### src/rtl/branch_resolve_unit.sv
`default_nettype none
// ============================================================================
// Module      : branch_resolve_unit
// Description : Execute-stage branch resolution. Evaluates JAL, JALR and
//               conditional branches, compares the true next-PC with the
//               address fetch predicted, and on a mismatch issues a one-cycle
//               redirect plus a multi-cycle squash of the wrong-path IF/ID
//               instructions. Keeps saturating branch and mispredict counts.
// Revision    : 1.0 - initial release
// ----------------------------------------------------------------------------
// Ports:
//   clk_i            rising-edge clock
//   reset_i          asynchronous active-high reset
//   ex_valid_i       EX stage holds a live instruction
//   ex_pc_i          PC of the EX instruction
//   ex_pred_addr_i   next-PC predicted by fetch for this instruction
//   ex_is_jal_i      instruction is JAL
//   ex_is_jalr_i     instruction is JALR
//   ex_is_branch_i   instruction is a conditional branch
//   ex_funct3_i      branch condition code
//   ex_rs1_i         forwarded rs1 value
//   ex_rs2_i         forwarded rs2 value
//   ex_imm_i         sign-extended immediate
//   branch_taken_o   redirect strobe to fetch (one cycle per mispredict)
//   branch_addr_o    corrected fetch address, held between redirects
//   flush_o          squash IF/ID, high FLUSH_CYCLES cycles after a redirect
//   link_addr_o      registered pc+4 of the last accepted JAL/JALR
//   illegal_br_o     one-cycle pulse for a branch with reserved funct3
//   br_count_o       accepted control transfers (saturating)
//   mispred_count_o  redirects issued (saturating)
// ============================================================================
module branch_resolve_unit #(
  parameter int XLEN         = 32,
  parameter int FLUSH_CYCLES = 2,
  parameter int CNT_W        = 32
) (
  input  logic             clk_i,
  input  logic             reset_i,
  input  logic             ex_valid_i,
  input  logic [XLEN-1:0]  ex_pc_i,
  input  logic [XLEN-1:0]  ex_pred_addr_i,
  input  logic             ex_is_jal_i,
  input  logic             ex_is_jalr_i,
  input  logic             ex_is_branch_i,
  input  logic [2:0]       ex_funct3_i,
  input  logic [XLEN-1:0]  ex_rs1_i,
  input  logic [XLEN-1:0]  ex_rs2_i,
  input  logic [XLEN-1:0]  ex_imm_i,
  output logic             branch_taken_o,
  output logic [XLEN-1:0]  branch_addr_o,
  output logic             flush_o,
  output logic [XLEN-1:0]  link_addr_o,
  output logic             illegal_br_o,
  output logic [CNT_W-1:0] br_count_o,
  output logic [CNT_W-1:0] mispred_count_o
);

  // FLUSH_CYCLES is at most 7, so a 3-bit down-counter covers it.
  localparam int         C_FC_W    = 3;
  localparam logic [2:0] C_FC_LOAD = C_FC_W'(FLUSH_CYCLES);

  typedef enum logic [0:0] {
    ST_RUN   = 1'b0,
    ST_FLUSH = 1'b1
  } state_t;

  state_t              state_q, state_d;
  logic [C_FC_W-1:0]   flush_cnt_q, flush_cnt_d;

  logic                taken_q, taken_d;
  logic [XLEN-1:0]     addr_q, addr_d;
  logic [XLEN-1:0]     link_q, link_d;
  logic                illegal_q, illegal_d;
  logic [CNT_W-1:0]    br_cnt_q, br_cnt_d;
  logic [CNT_W-1:0]    mis_cnt_q, mis_cnt_d;

  // --------------------------------------------------------------------------
  // Acceptance: live instruction, RUN state, exactly one control flag.
  // --------------------------------------------------------------------------
  logic [1:0] w_nflags;
  logic       w_onehot;
  logic       w_accept;

  assign w_nflags = {1'b0, ex_is_jal_i} + {1'b0, ex_is_jalr_i} + {1'b0, ex_is_branch_i};
  assign w_onehot = (w_nflags == 2'd1);
  assign w_accept = ex_valid_i && (state_q == ST_RUN) && w_onehot;

  // --------------------------------------------------------------------------
  // Branch condition evaluation.
  // --------------------------------------------------------------------------
  logic w_eq;
  logic w_lt_s;
  logic w_lt_u;
  logic w_cond;
  logic w_reserved;

  assign w_eq   = (ex_rs1_i == ex_rs2_i);
  assign w_lt_s = ($signed(ex_rs1_i) < $signed(ex_rs2_i));
  assign w_lt_u = (ex_rs1_i < ex_rs2_i);

  always_comb begin
    w_cond     = 1'b0;
    w_reserved = 1'b0;
    case (ex_funct3_i)
      3'b000:  w_cond = w_eq;
      3'b001:  w_cond = !w_eq;
      3'b100:  w_cond = w_lt_s;
      3'b101:  w_cond = !w_lt_s;
      3'b110:  w_cond = w_lt_u;
      3'b111:  w_cond = !w_lt_u;
      3'b010,
      3'b011:  w_reserved = 1'b1;
      default: w_cond = 1'b0;
    endcase
  end

  // --------------------------------------------------------------------------
  // True next-PC. All sums wrap modulo 2^XLEN; misaligned targets pass through.
  // --------------------------------------------------------------------------
  logic [XLEN-1:0] w_pc_imm;
  logic [XLEN-1:0] w_pc_4;
  logic [XLEN-1:0] w_rs1_imm;
  logic [XLEN-1:0] w_jalr_tgt;
  logic [XLEN-1:0] w_next_pc;
  logic            w_mispred;

  assign w_pc_imm   = ex_pc_i + ex_imm_i;
  assign w_pc_4     = ex_pc_i + XLEN'(4);
  assign w_rs1_imm  = ex_rs1_i + ex_imm_i;
  assign w_jalr_tgt = {w_rs1_imm[XLEN-1:1], 1'b0};

  always_comb begin
    w_next_pc = w_pc_4;
    if (ex_is_jal_i) begin
      w_next_pc = w_pc_imm;
    end else if (ex_is_jalr_i) begin
      w_next_pc = w_jalr_tgt;
    end else if (ex_is_branch_i && w_cond) begin
      w_next_pc = w_pc_imm;
    end
  end

  assign w_mispred = w_accept && (w_next_pc != ex_pred_addr_i);

  // --------------------------------------------------------------------------
  // Flush FSM: next-state logic.
  // --------------------------------------------------------------------------
  always_comb begin
    state_d     = state_q;
    flush_cnt_d = flush_cnt_q;
    case (state_q)
      ST_RUN: begin
        if (w_mispred) begin
          state_d     = ST_FLUSH;
          flush_cnt_d = C_FC_LOAD;
        end
      end
      ST_FLUSH: begin
        // Leaving on a count of 1 keeps flush high for exactly C_FC_LOAD cycles.
        if (flush_cnt_q <= 3'd1) begin
          state_d     = ST_RUN;
          flush_cnt_d = '0;
        end else begin
          flush_cnt_d = flush_cnt_q - 3'd1;
        end
      end
      default: begin
        state_d     = ST_RUN;
        flush_cnt_d = '0;
      end
    endcase
  end

  // --------------------------------------------------------------------------
  // Result registers and statistics.
  // --------------------------------------------------------------------------
  always_comb begin
    taken_d   = w_mispred;
    addr_d    = addr_q;
    link_d    = link_q;
    illegal_d = w_accept && ex_is_branch_i && w_reserved;
    br_cnt_d  = br_cnt_q;
    mis_cnt_d = mis_cnt_q;

    if (w_mispred) begin
      addr_d = w_next_pc;
    end
    if (w_accept && (ex_is_jal_i || ex_is_jalr_i)) begin
      link_d = w_pc_4;
    end
    // Counters stick at all-ones instead of wrapping.
    if (w_accept && (br_cnt_q != {CNT_W{1'b1}})) begin
      br_cnt_d = br_cnt_q + CNT_W'(1);
    end
    if (w_mispred && (mis_cnt_q != {CNT_W{1'b1}})) begin
      mis_cnt_d = mis_cnt_q + CNT_W'(1);
    end
  end

  always_ff @(posedge clk_i or posedge reset_i) begin
    if (reset_i) begin
      state_q     <= ST_RUN;
      flush_cnt_q <= '0;
      taken_q     <= 1'b0;
      addr_q      <= '0;
      link_q      <= '0;
      illegal_q   <= 1'b0;
      br_cnt_q    <= '0;
      mis_cnt_q   <= '0;
    end else begin
      state_q     <= state_d;
      flush_cnt_q <= flush_cnt_d;
      taken_q     <= taken_d;
      addr_q      <= addr_d;
      link_q      <= link_d;
      illegal_q   <= illegal_d;
      br_cnt_q    <= br_cnt_d;
      mis_cnt_q   <= mis_cnt_d;
    end
  end

  assign branch_taken_o  = taken_q;
  assign branch_addr_o   = addr_q;
  assign flush_o         = (state_q == ST_FLUSH);
  assign link_addr_o     = link_q;
  assign illegal_br_o    = illegal_q;
  assign br_count_o      = br_cnt_q;
  assign mispred_count_o = mis_cnt_q;

endmodule
`default_nettype wire
### config.mk
export PLATFORM = ihp-sg13g2
export DESIGN_NAME = branch_resolve_unit
export DESIGN_NICKNAME = d
export VERILOG_FILES = /design/src/rtl/branch_resolve_unit.sv
export SDC_FILE = /design/constraint.sdc
export NUM_CORES = 1
export LEC_CHECK = 0
export BUFFER_PORTS_ARGS = -buffer_cell sg13g2_buf_2
export CAP_MARGIN = 10
export CORE_MARGIN = 17
export CORE_UTILIZATION = 63
export CTS_CLUSTER_SIZE = 7
export DETAILED_ROUTE_END_ITERATION = 7
export PLACE_DENSITY_LB_ADDON = 0.3
export SETUP_SLACK_MARGIN = 0.3
export SYNTH_ARGS = -nofsm -noshare
export SYNTH_HDL_FRONTEND = slang
export SYNTH_SLANG_ARGS = --single-unit
### constraint.sdc
create_clock -name clk_i -period 6.1 [get_ports clk_i]
set_input_delay 0.61 -clock clk_i [delete_from_list [all_inputs] [get_ports clk_i]]
set_output_delay 0.61 -clock clk_i [all_outputs]
set_load 0.03 [all_outputs]
==> flow_summary.yaml, run 1 <==
cells_and_area:
  syn2layout_area_growth_pct: 12.05
  antenna_cells: 0
  nFillCells: 1798
  drive_above_1_share: 0.1778
  finalNetCount: 2223
grt:
  gr-total-overflow: 0
  antenna_found_initial: 0
  first_global_vias: 13143
  grt_pass1_wl_mm: 92.42
  grt_usage: 0.1506
  grt_max_degree: 17
status:
  violations: "fanout limit"
  status: "complete, but fails checks"
critical_path:
  r2r_end: "mispred_count_o[8]$_DFFE_PP0P_"
  crit_path_max_fanout: 8
  reg2reg_slack_ns: 2.55
  worst_r2r_path_depth: 20
  crit_type: "input pin to flip-flop"
  cp-start-kind: "input pin"
  end_kind: "flip-flop"
  cp.required_ns: 6.33
  r2r-start: "mispred_count_o[2]$_DFFE_PP0P_"
  cp_data_arrival_time_ns: 4.81
sta:
  fin_crit_ns: 4.586
  fin_crit_sh: 0.7518
  rsz0062_at_grt: "no"
  skew_ns: 0.01034
  drv_slew: 0
  tightest_slew_ns: 0.5017
  setup_viol: 0
  fin_tns_setup_ns: 0
  fin_ws_ns: 1.514
  hold_viol: 0
  max_slew_margin: 0.7999
  fmax_mhz: 218.1
  drv_fanout: 1
run:
  drv_cap: 0
drt:
  wl_metal2_mm: 30.42
  wl_metal4_mm: 4.085
  drtIter0Drc: 1344
  via_count: 13888
  drt-wirelength-per-cell_um: 29.99
  first_pass_iters: 7
  vias_per_cell: 6.748
  drt-total-wl_mm: 61.72
  drc: 0
  dr_wl_metal3_mm: 27.21
  antenna_left: 0
floorplanning:
  die_area_um2: 52300
  initial_core_util: 0.6372
  die_h_um: 228.7
  fp-row-count: 51
  pin_count: 300
  tapCellCount: 0
  coreArea_um2: 37480
  die_w_um: 228.7
clock_tree:
  clockRootBuffer: "buf_8"
  cts-hold-fix-buffers: 0
  clkTransAtPathRegs_ns: 0.02
  post-cts-setup-buffer-count: 0
  cts-resized-gates: 0
  clock-sinks: 134
  cts_tree: "done"
  htree_num_levels: 5
  cts_inserted_buffers: 49
  clk_latency_ns: 0.37
  clockBufferDepth: 3
synthesis:
  yosys_warnings: 1
  avgSynthCellArea_um2: 13.17
  yosysSeqAreaShare: 0.2749
  netlist_area_um2: 23880
  synth_cell_types: 36
  syn_nets: 1982
  synth-seq-cells: 134
  synth_cells: 1813
min_path:
  hold_path.class: "flip-flop to flip-flop"
  hold_end: "mispred_count_o[24]$_DFFE_PP0P_"
  hold_depth: 1
  hp-start: "mispred_count_o[24]$_DFFE_PP0P_"
power_and_ir_drop:
  comb_power_share: 0.289
  switchingPower_mw: 1.146
  swShare: 0.2974
  leakage_nw: 841.5
  internal_power_mw: 2.708
  power_frac_clock: 0.290
  power_frac_seq: 0.421
  power.density_nw_per_um2: 144.1
  irDropWorstVdd_mv: 2.732
place:
  portBuffers: 299
  place_hpwl_mm: 50.35
  place_ws_ns: 1.109
  gp_congestion: 0.5959
-- cells in the mapped netlist (all sizes together) --
| cell | n | area [µm²] |
|---|---|---|
| a21o | 24 | 304.8 |
| or4 | 16 | 232.2 |
| nor2b | 42 | 388.3 |
| nand3b | 12 | 152.4 |
| and3 | 16 | 203.2 |
| a22oi | 27 | 292.9 |
| mux2 | 37 | 671.3 |
| dfrbpq | 134 | 6564 |
| nor4 | 38 | 522.5 |
| nand2 | 135 | 979.8 |
| or3 | 11 | 139.7 |
| and2 | 52 | 471.7 |
| nor3 | 47 | 433.6 |
| buf | 210 | 2105 |
| xnor2 | 151 | 2192 |
| nand4 | 39 | 424.6 |
| o21ai | 113 | 1025 |
| or2 | 36 | 326.6 |
| nand2b | 53 | 480.8 |
| a21oi | 115 | 1054 |
| and4 | 23 | 333.8 |
| a221oi | 61 | 885.4 |
| nand3 | 95 | 861.8 |
| inv | 82 | 446.3 |
| nor2 | 160 | 1168 |
| xor2 | 84 | 1219 |
-- worst max path at each step --
| stage | start | endpoint | slack, ns | cells past startpoint |
|---|---|---|---|---|
| after detailed placement | ex_rs1_i[26] | mispred_count_o[7]$_DFFE_PP0P_ | 1.11 | 22 |
| after floorplan | ex_rs1_i[24] | mispred_count_o[28]$_DFFE_PP0P_ | 2.59 | 23 |
| final | ex_rs1_i[26] | mispred_count_o[7]$_DFFE_PP0P_ | 1.51 | 22 |
| after CTS | ex_rs1_i[26] | mispred_count_o[7]$_DFFE_PP0P_ | 1.46 | 22 |
| after global placement | ex_rs1_i[26] | mispred_count_o[10]$_DFFE_PP0P_ | 1.24 | 22 |
| after global routing | ex_rs1_i[26] | mispred_count_o[12]$_DFFE_PP0P_ | 1.02 | 22 |
-- power by group through the flow --
stage / combinational (mW) / sequential, mW / clock (mW)
after global placement: 1.08 / 1.62 / 0
after detailed placement: 1.10 / 1.63 / 0
after floorplan: 0.547 / 1.82 / 0
after CTS: 1.11 / 1.62 / 1.12
after global routing: 1.20 / 1.64 / 1.16
final: 1.11 / 1.62 / 1.12
-- critical path, stage by stage --
cell      delay, ns
buf_2          0.10
nor2b_2        0.12
nor4_2         0.19
nand4_1        0.36
or4_1          0.29
nor4_2         0.27
nor2_2         0.10
nand2_1        0.07
o21ai_1        0.18
nor3_1         0.39
buf_1          0.25
a221oi_1       0.23
xor2_1         0.11
nand4_1        0.21
nor4_2         0.24
and4_1         0.23
a21oi_2        0.15
buf_1          0.18
buf_1          0.18
buf_1          0.17
nand4_1        0.09
xnor2_1        0.11
-- logic make-up (layout without fill, tap and decap cells) --
group / after synthesis / count (layout) / synth area share
AND/OR/NAND/NOR: 775 / 775 / 0.2981
AO/OA/AOI/OAI: 340 / 340 / 0.1492
buffers and inverters: 292 / 537 / 0.1068
XOR/XNOR: 235 / 235 / 0.1428
flip-flops: 134 / 134 / 0.2749
multiplexers: 37 / 37 / 0.02811
-- cell usage in the layout (no fill, tap or decap), drive strengths merged --
cell / instances
and3: 16
or4: 16
nor2b: 42
a21oi: 115
mux2: 37
nand2b: 53
buf: 449
or3: 11
o21ai: 113
dfrbpq: 134
nand3: 95
nor2: 160
xor2: 84
a221oi: 61
or2: 36
and2: 52
nand4: 39
and4: 23
nand3b: 12
nor4: 38
nor3: 47
xnor2: 151
nand2: 135
a22oi: 27
a21o: 24
inv: 88
-- state kept, by name, summed over array words and instances (netlist names) --
signal and count:
br_count_o 32, branch_addr_o 32, branch_taken_o 1, flush_cnt_q 3, flush_o 1, illegal_br_o 1
link_addr_o 32, mispred_count_o 32
-- final cells by class --
class,instances,area [µm²],area share
sequential,134,6565,0.2453
multi-input combinational,1387,14770,0.5518
inverter,82,446.3,0.01668
clock inverter,6,32.66,0.001221
timing repair buffer,400,3446,0.1288
clock buffer,49,1504,0.05621
-- metrics by stage --
| stage | hold slack (ns) | total power [mW] | util | instance area [µm²] | instances |
|---|---|---|---|---|---|
| 2_1_floorplan | 0.2675 | 2.365 | - | 23880 | 1813 |
| 5_1_grt | 0.3029 | 4.000 | 0.7140 | 26760 | 2058 |
| 3_3_place_gp | 0.2765 | 2.704 | 0.6730 | 25220 | 2003 |
| 6_report | 0.2913 | 3.855 | 0.7140 | 26760 | 2058 |
| 3_5_place_dp | 0.2837 | 2.734 | 0.6730 | 25220 | 2003 |
| 4_1_cts | 0.2909 | 3.850 | 0.7140 | 26760 | 2058 |
-- per-layer routing --
metal	global-route usage	part of all wire	vias to the layer above
Metal3	0.2324	0.44	647
Metal1	-	-	6753
Metal5	0	0.00026	-
Metal2	0.3796	0.49	6486
Metal4	0.006406	0.066	2
Note: power is estimated with default switching activity, not from simulation.
==> run 2, diff against run 1 <==
--- a/config.mk
+++ b/config.mk
@@ -5,10 +5,11 @@
 export SDC_FILE = /design/constraint.sdc
 export NUM_CORES = 1
 export LEC_CHECK = 0
+export ABC_AREA = 1
 export BUFFER_PORTS_ARGS = -buffer_cell sg13g2_buf_2
 export CAP_MARGIN = 10
 export CORE_MARGIN = 17
-export CORE_UTILIZATION = 63
+export CORE_UTILIZATION = 52
 export CTS_CLUSTER_SIZE = 7
 export DETAILED_ROUTE_END_ITERATION = 7
 export PLACE_DENSITY_LB_ADDON = 0.3
==> constraint.sdc (replaced) <==
create_clock -name clk_i -period 3.7 [get_ports clk_i]
set_input_delay 0.37 -clock clk_i [delete_from_list [all_inputs] [get_ports clk_i]]
set_output_delay 0.37 -clock clk_i [all_outputs]
set_load 0.03 [all_outputs]
==> run 2 against run 1 <==
The run ends with fanout limit, setup timing unresolved. Hold slack got worse by 0.13 ns. Non-clock buffer count grew 465. Register-to-register slack worse by 2.5 ns. Power increased by 73%. Clock power up 64%. Die area is 8.7% higher. Critical endpoint is now branch_addr_o[3]$_DFFE_PP0P_. Highest routed layer unchanged.
==> flow_summary.yaml, run 2 <==
grt:
  grt_max_degree: 17
  first_global_vias: 14057
  grt_pass1_wl_mm: 93.74
  grt_usage: 0.1396
  gr-total-overflow: 0
  antenna_found_initial: 0
critical_path:
  crit_path_max_fanout: 3
  critPathBufInv: 34
  crit_family: "buffers and inverters"
  cp_slowest_stage_delay_ns: 0.16
  r2r_end: "mispred_count_o[17]$_DFFE_PP0P_"
  end_kind: "flip-flop"
  cp.required_ns: 3.94
  slowest_stage: "nand3_1"
  reg2reg_slack_ns: 0.02
  worst_r2r_path_depth: 34
  cp-start-kind: "input pin"
  r2r-start: "mispred_count_o[2]$_DFFE_PP0P_"
  crit_type: "input pin to flip-flop"
  cp_data_arrival_time_ns: 4.34
  cpMostUsedCell: "buf_1"
cells_and_area:
  mostFrequentLayoutCell: "buf_1"
  most-common-layout-cells: "buf_1 (494), nand2_1 (410), buf_2 (313), inv_1 (255), nand2_2 (151)"
  antenna_cells: 0
  final_core_util: 0.7501
  drive_above_1_share: 0.2467
  register_area_um2: 6565
  fin_area_um2: 30660
  multi_input_area_um2: 12720
  finalNetCount: 2836
  nFillCells: 1853
  syn2layout_area_growth_pct: 41.08
drt:
  drc: 0
  first_pass_iters: 5
  via_count: 14772
  antenna_left: 0
  drt-wirelength-per-cell_um: 23.55
  drtIter0Drc: 1037
  drt-total-wl_mm: 62.90
  vias_per_cell: 5.531
power_and_ir_drop:
  p_total_mw: 6.659
  irDropWorstVdd_mv: 4.906
  leakage_nw: 887.2
  power.density_nw_per_um2: 217.2
floorplanning:
  initial_core_util: 0.5317
  pin_count: 300
  fp-row-count: 53
  tapCellCount: 0
  die_h_um: 238.4
  die_w_um: 238.4
  coreArea_um2: 40870
  die_area_um2: 56850
synthesis:
  synth.area.top_cells: "dfrbpq_1 (30%), nand2_1 (16%), inv_1 (6.6%), xnor2_1 (5.4%), nand3_1 (4.7%)"
  synth_area_leader_cell: "dfrbpq_1"
  yosysMostFrequentCell: "nand2_1"
  netlist_area_um2: 21730
  yosysSeqAreaShare: 0.3021
  synth-seq-cells: 134
  synthFlopType: "dfrbpq_1"
  syn_nets: 1992
  synth_cells: 1823
  synth_cell_types: 35
  avgSynthCellArea_um2: 11.92
  yosysTopAreaCellShare: 0.3021
  ys_top_cells_by_count: "nand2_1 (472), inv_1 (263), nor2_1 (137)"
  yosys_warnings: 1
sta:
  max_slew_margin: 0.8349
  whs_ns: 0.1661
  fin_crit_sh: 1.109
  tightest_slew_ns: 0.4141
  drv_fanout: 1
  fin_crit_ns: 4.101
  rsz0062_at_grt: "yes"
  fmax_mhz: 243.8
  setup_viol: 69
  skew_ns: 0.008012
  hold_viol: 0
  fin_tns_setup_ns: -6.348
  drv_slew: 0
  fin_ws_ns: -0.4015
min_path:
  hold_path.class: "input pin to flip-flop"
  hp-start: "ex_funct3_i[2]"
  hold_end: "illegal_br_o$_DFF_PP0_"
  hold_depth: 2
clock_tree:
  cts_inserted_buffers: 49
  clk_latency_ns: 0.36
  htree_num_levels: 5
  cts_tree: "done"
  clock-sinks: 134
  clockBufferDepth: 3
  clockRootBuffer: "buf_8"
  clkTransAtPathRegs_ns: 0.03
place:
  portBuffers: 299
  placed_cell_area_um2: 26430
  gp_congestion: 0.5786
  place_hpwl_mm: 47.39
status:
  status: "complete, but fails checks"
  violations: "fanout limit, setup timing"
run:
  drv_cap: 0
## run 2: changes by cell type in the layout (fill, tap and decap cells not counted), moves of 61 or more
cell,previous run,this run
a221oi_1,61,0
buf_1,101,494
inv_1,88,255
nand2_1,135,410
nand2_2,0,151
xnor2_1,151,81
## run 2: final cells by class
cell class	instances	area share
Timing Repair Buffer	865	0.2686
Multi-Input combinational cell	1338	0.4150
Clock inverter	6	0.001065
Inverter	279	0.05214
Sequential cell	134	0.2141
Clock buffer	49	0.04906
## run 2: worst max path at each step
| stage | depth (start not counted) | slack [ns] | end | startpoint |
|---|---|---|---|---|
| 2_1_floorplan | 45 | 0.05 | branch_addr_o[1]$_DFFE_PP0P_ | ex_pc_i[2] |
| 3_3_place_gp | 43 | -0.53 | mispred_count_o[20]$_DFFE_PP0P_ | ex_rs2_i[20] |
| 3_5_place_dp | 44 | -0.95 | branch_addr_o[11]$_DFFE_PP0P_ | ex_rs1_i[17] |
| 4_1_cts | 44 | 0.08 | branch_addr_o[11]$_DFFE_PP0P_ | ex_rs2_i[21] |
| 5_1_grt | 52 | -0.61 | branch_addr_o[3]$_DFFE_PP0P_ | ex_rs2_i[26] |
| 6_report | 52 | -0.40 | branch_addr_o[3]$_DFFE_PP0P_ | ex_rs2_i[26] |
## run 2: per-stage QoR
stage | std cells | setup WS, ns
4_1_cts | 2637 | 0.07967
5_1_grt | 2671 | -0.6075
6_report | 2671 | -0.4015
3_5_place_dp | 2446 | -0.9463
3_3_place_gp | 2444 | -0.5264
2_1_floorplan | 1823 | 0.05161
## run 2: metal layers
metal	global-route usage	share of wire	routed length, µm
Metal2	0.3455	0.49	31040
Metal3	0.2122	0.42	26430
Metal5	0	0.000048	3
Metal4	0.01757	0.086	5419
## run 2: cells by family after synthesis
group | share of synthesized area
AOI/OAI and AO/OA | 0.08573
xor gates and xnor gates | 0.08216
buffers and inverters | 0.1293
DFF | 0.3021
muxes | 0.01586
and+or+nand+nor | 0.3849
## run 2: power by group
part,total (mW),switching (mW),internal [mW]
Sequential,2.70,0.197,2.50
Clock,1.84,0.556,1.28
Combinational,2.12,1.21,0.906
## run 2: worst register-to-register path, delay by kind of cell, from the launching register on
kind	cells	stage delay, ns
DFF	1	0.23
and+or+nand+nor	30	2.98
buffers and inverters	4	0.36
## run 2: timing repair
item	4_1_cts	5_1_grt
setup buffers	136	34
resized for setup	112	102
hold buffers	0	0
setup endpoints to repair	69	77
pin swaps	42	43
==> run 3, diff against run 2 <==
--- a/config.mk
+++ b/config.mk
@@ -10,6 +10,7 @@
 export CAP_MARGIN = 10
 export CORE_MARGIN = 17
 export CORE_UTILIZATION = 52
+export CTS_BUF_LIST = sg13g2_buf_4
 export CTS_CLUSTER_SIZE = 7
 export DETAILED_ROUTE_END_ITERATION = 7
 export PLACE_DENSITY_LB_ADDON = 0.3
==> run 3 against run 2 <==
The run still ends with fanout limit, setup timing unresolved. Clock power down 51%. Global-route usage down 0.36 points. Sequential cell count stayed put. Final cell count down 0.82%. Sequential share of layout area rose by 0.97 points. Die area unchanged. Critical path depth increased by 4. Largest cell class unchanged. Highest routed layer unchanged.
==> flow_summary.yaml, run 3 (same netlist as run 2, synthesis figures left out) <==
drt:
  vias_per_cell: 5.482
  via_count: 14523
  drc: 0
  antenna_left: 0
  drt-wirelength-per-cell_um: 22.65
  first_pass_iters: 6
  drt-total-wl_mm: 60.00
  drtIter0Drc: 954
sta:
  hold_viol: 0
  drv_fanout: 1
  max_slew_margin: 0.8360
  skew_ns: 0.01600
  drv_slew: 0
  tightest_slew_ns: 0.4111
  fin_crit_ns: 4.114
  fin_crit_sh: 1.112
  fin_ws_ns: -0.4140
  fmax_mhz: 243.1
  setup_viol: 68
  rsz0062_at_grt: "yes"
place:
  portBuffers: 299
  placed_cell_area_um2: 26430
  place_hpwl_mm: 47.39
  placed_cells: 2446
  place_ws_ns: -0.9463
  gp_congestion: 0.5786
grt:
  antenna_found_initial: 0
  grt_util_metal4: 0.01442
  grt_pass1_wl_mm: 91.60
  metal3_usage: 0.2093
  grt_usage: 0.1359
  first_global_vias: 13919
  use_metal2: 0.3357
  grt_max_degree: 17
  gr-total-overflow: 0
  top_usage_layer: "Metal2"
critical_path:
  cp.required_ns: 3.95
  crit_path_max_fanout: 3
  worst_r2r_path_depth: 35
  reg2reg_slack_ns: 0.06
  crit_type: "input pin to flip-flop"
  cpMostUsedCell: "buf_1"
  cp_data_arrival_time_ns: 4.37
  cp-start-kind: "input pin"
  end_kind: "flip-flop"
  cp_slowest_stage_delay_ns: 0.13
  slowest_stage: "buf_2"
  r2r-start: "mispred_count_o[0]$_DFFE_PP0P_"
  r2r_end: "mispred_count_o[0]$_DFFE_PP0P_"
  cp-startpoint: "ex_rs2_i[22]"
min_path:
  hold_end: "illegal_br_o$_DFF_PP0_"
  hold_path.class: "input pin to flip-flop"
  hp-start: "ex_funct3_i[2]"
  hold_depth: 2
floorplanning:
  die_h_um: 238.4
  coreArea_um2: 40870
  pin_count: 300
  die_w_um: 238.4
  fp-row-count: 53
  tapCellCount: 0
  initial_core_util: 0.5317
  die_area_um2: 56850
cells_and_area:
  syn2layout_area_growth_pct: 34.95
  finalNonFillerCells: 2649
  most-common-layout-cells: "buf_1 (485), nand2_1 (432), buf_2 (314), inv_1 (258), dfrbpq_1 (134)"
  drive_above_1_share: 0.2322
  multi_input_area_um2: 12620
  antenna_cells: 0
  mostFrequentLayoutCell: "buf_1"
  fin_area_um2: 29330
  register_area_um2: 6565
  finalNetCount: 2814
  nFillCells: 2022
clock_tree:
  cts_tree: "done"
  clock-sinks: 134
  clk_latency_ns: 0.38
  cts-hold-fix-buffers: 0
  clockBufferDepth: 3
  clockRootBuffer: "buf_4"
  cts_inserted_buffers: 49
  clkTransAtPathRegs_ns: 0.04
  htree_num_levels: 5
power_and_ir_drop:
  leakage_nw: 917.8
  irDropWorstVdd_mv: 9.617
  power.density_nw_per_um2: 192.1
status:
  status: "complete, but fails checks"
  violations: "fanout limit, setup timing"
run:
  drv_cap: 0
[run 3: cell types whose count changed in the layout (fill, tap and decap cells not counted), moves of 3 or more]
cell / before / now
buf_1: 494 / 485
buf_16: 38 / 21
buf_4: 4 / 54
buf_8: 65 / 18
inv_1: 255 / 258
nand2_1: 410 / 432
nand2_2: 151 / 129
[run 3: worst max-delay path: cells and delay by family]
family                 cells  cell delay (ns)
buffers and inverters     44             3.10
and+or+nand+nor           11             0.79
AOI/OAI and AO/OA          1             0.08
[run 3: final cells by class]
class,instances,share of cell area
Timing Repair Buffer,843,0.2666
Clock buffer,49,0.02425
Sequential cell,134,0.2238
Clock inverter,6,0.001114
Multi-Input combinational cell,1338,0.4302
Inverter,279,0.05395
[run 3: per-stage QoR]
| stage | setup TNS, ns | power (mW) | util | hold slack [ns] |
|---|---|---|---|---|
| after global placement | -34.20 | 4.486 | 0.6463 | 0.2763 |
| after CTS | 0 | 5.588 | 0.7085 | 0.1325 |
| final | -7.888 | 5.633 | 0.7176 | 0.1462 |
| after detailed placement | -40.94 | 4.541 | 0.6467 | 0.2797 |
| after global routing | -27.20 | 5.906 | 0.7176 | 0.1141 |
| after floorplan | 0 | 3.804 | - | 0.2734 |
[run 3: how the worst max path moves through the flow]
| stage | to | cells after the start | slack (ns) |
|---|---|---|---|
| floorplan | branch_addr_o[1]$_DFFE_PP0P_ | 45 | 0.05 |
| global placement | mispred_count_o[20]$_DFFE_PP0P_ | 43 | -0.53 |
| detailed placement | branch_addr_o[11]$_DFFE_PP0P_ | 44 | -0.95 |
| CTS | mispred_count_o[7]$_DFFE_PP0P_ | 44 | 0.04 |
| global route | branch_addr_o[3]$_DFFE_PP0P_ | 56 | -0.61 |
| finish | branch_addr_o[3]$_DFFE_PP0P_ | 56 | -0.41 |
[run 3: layer usage]
layer   share of wire  vias to the layer above  wire length (µm)
Metal5        0.00057                        -                34
Metal4          0.074                        7              4427
Metal3           0.43                      589             25880
Metal2           0.49                     6498             29660
Metal1              -                     7429                 -
[run 3: power breakdown]
part	internal, mW	switching, mW
clock	0.488	0.405
combinational	0.866	1.19
sequential	2.49	0.193
total	3.85	1.79
[run 3: timing repair]
action | in CTS | in global routing
resized for setup | 111 | 40
pin swaps | 33 | 20
endpoints found under the setup margin | 69 | 73
setup buffers | 122 | 26
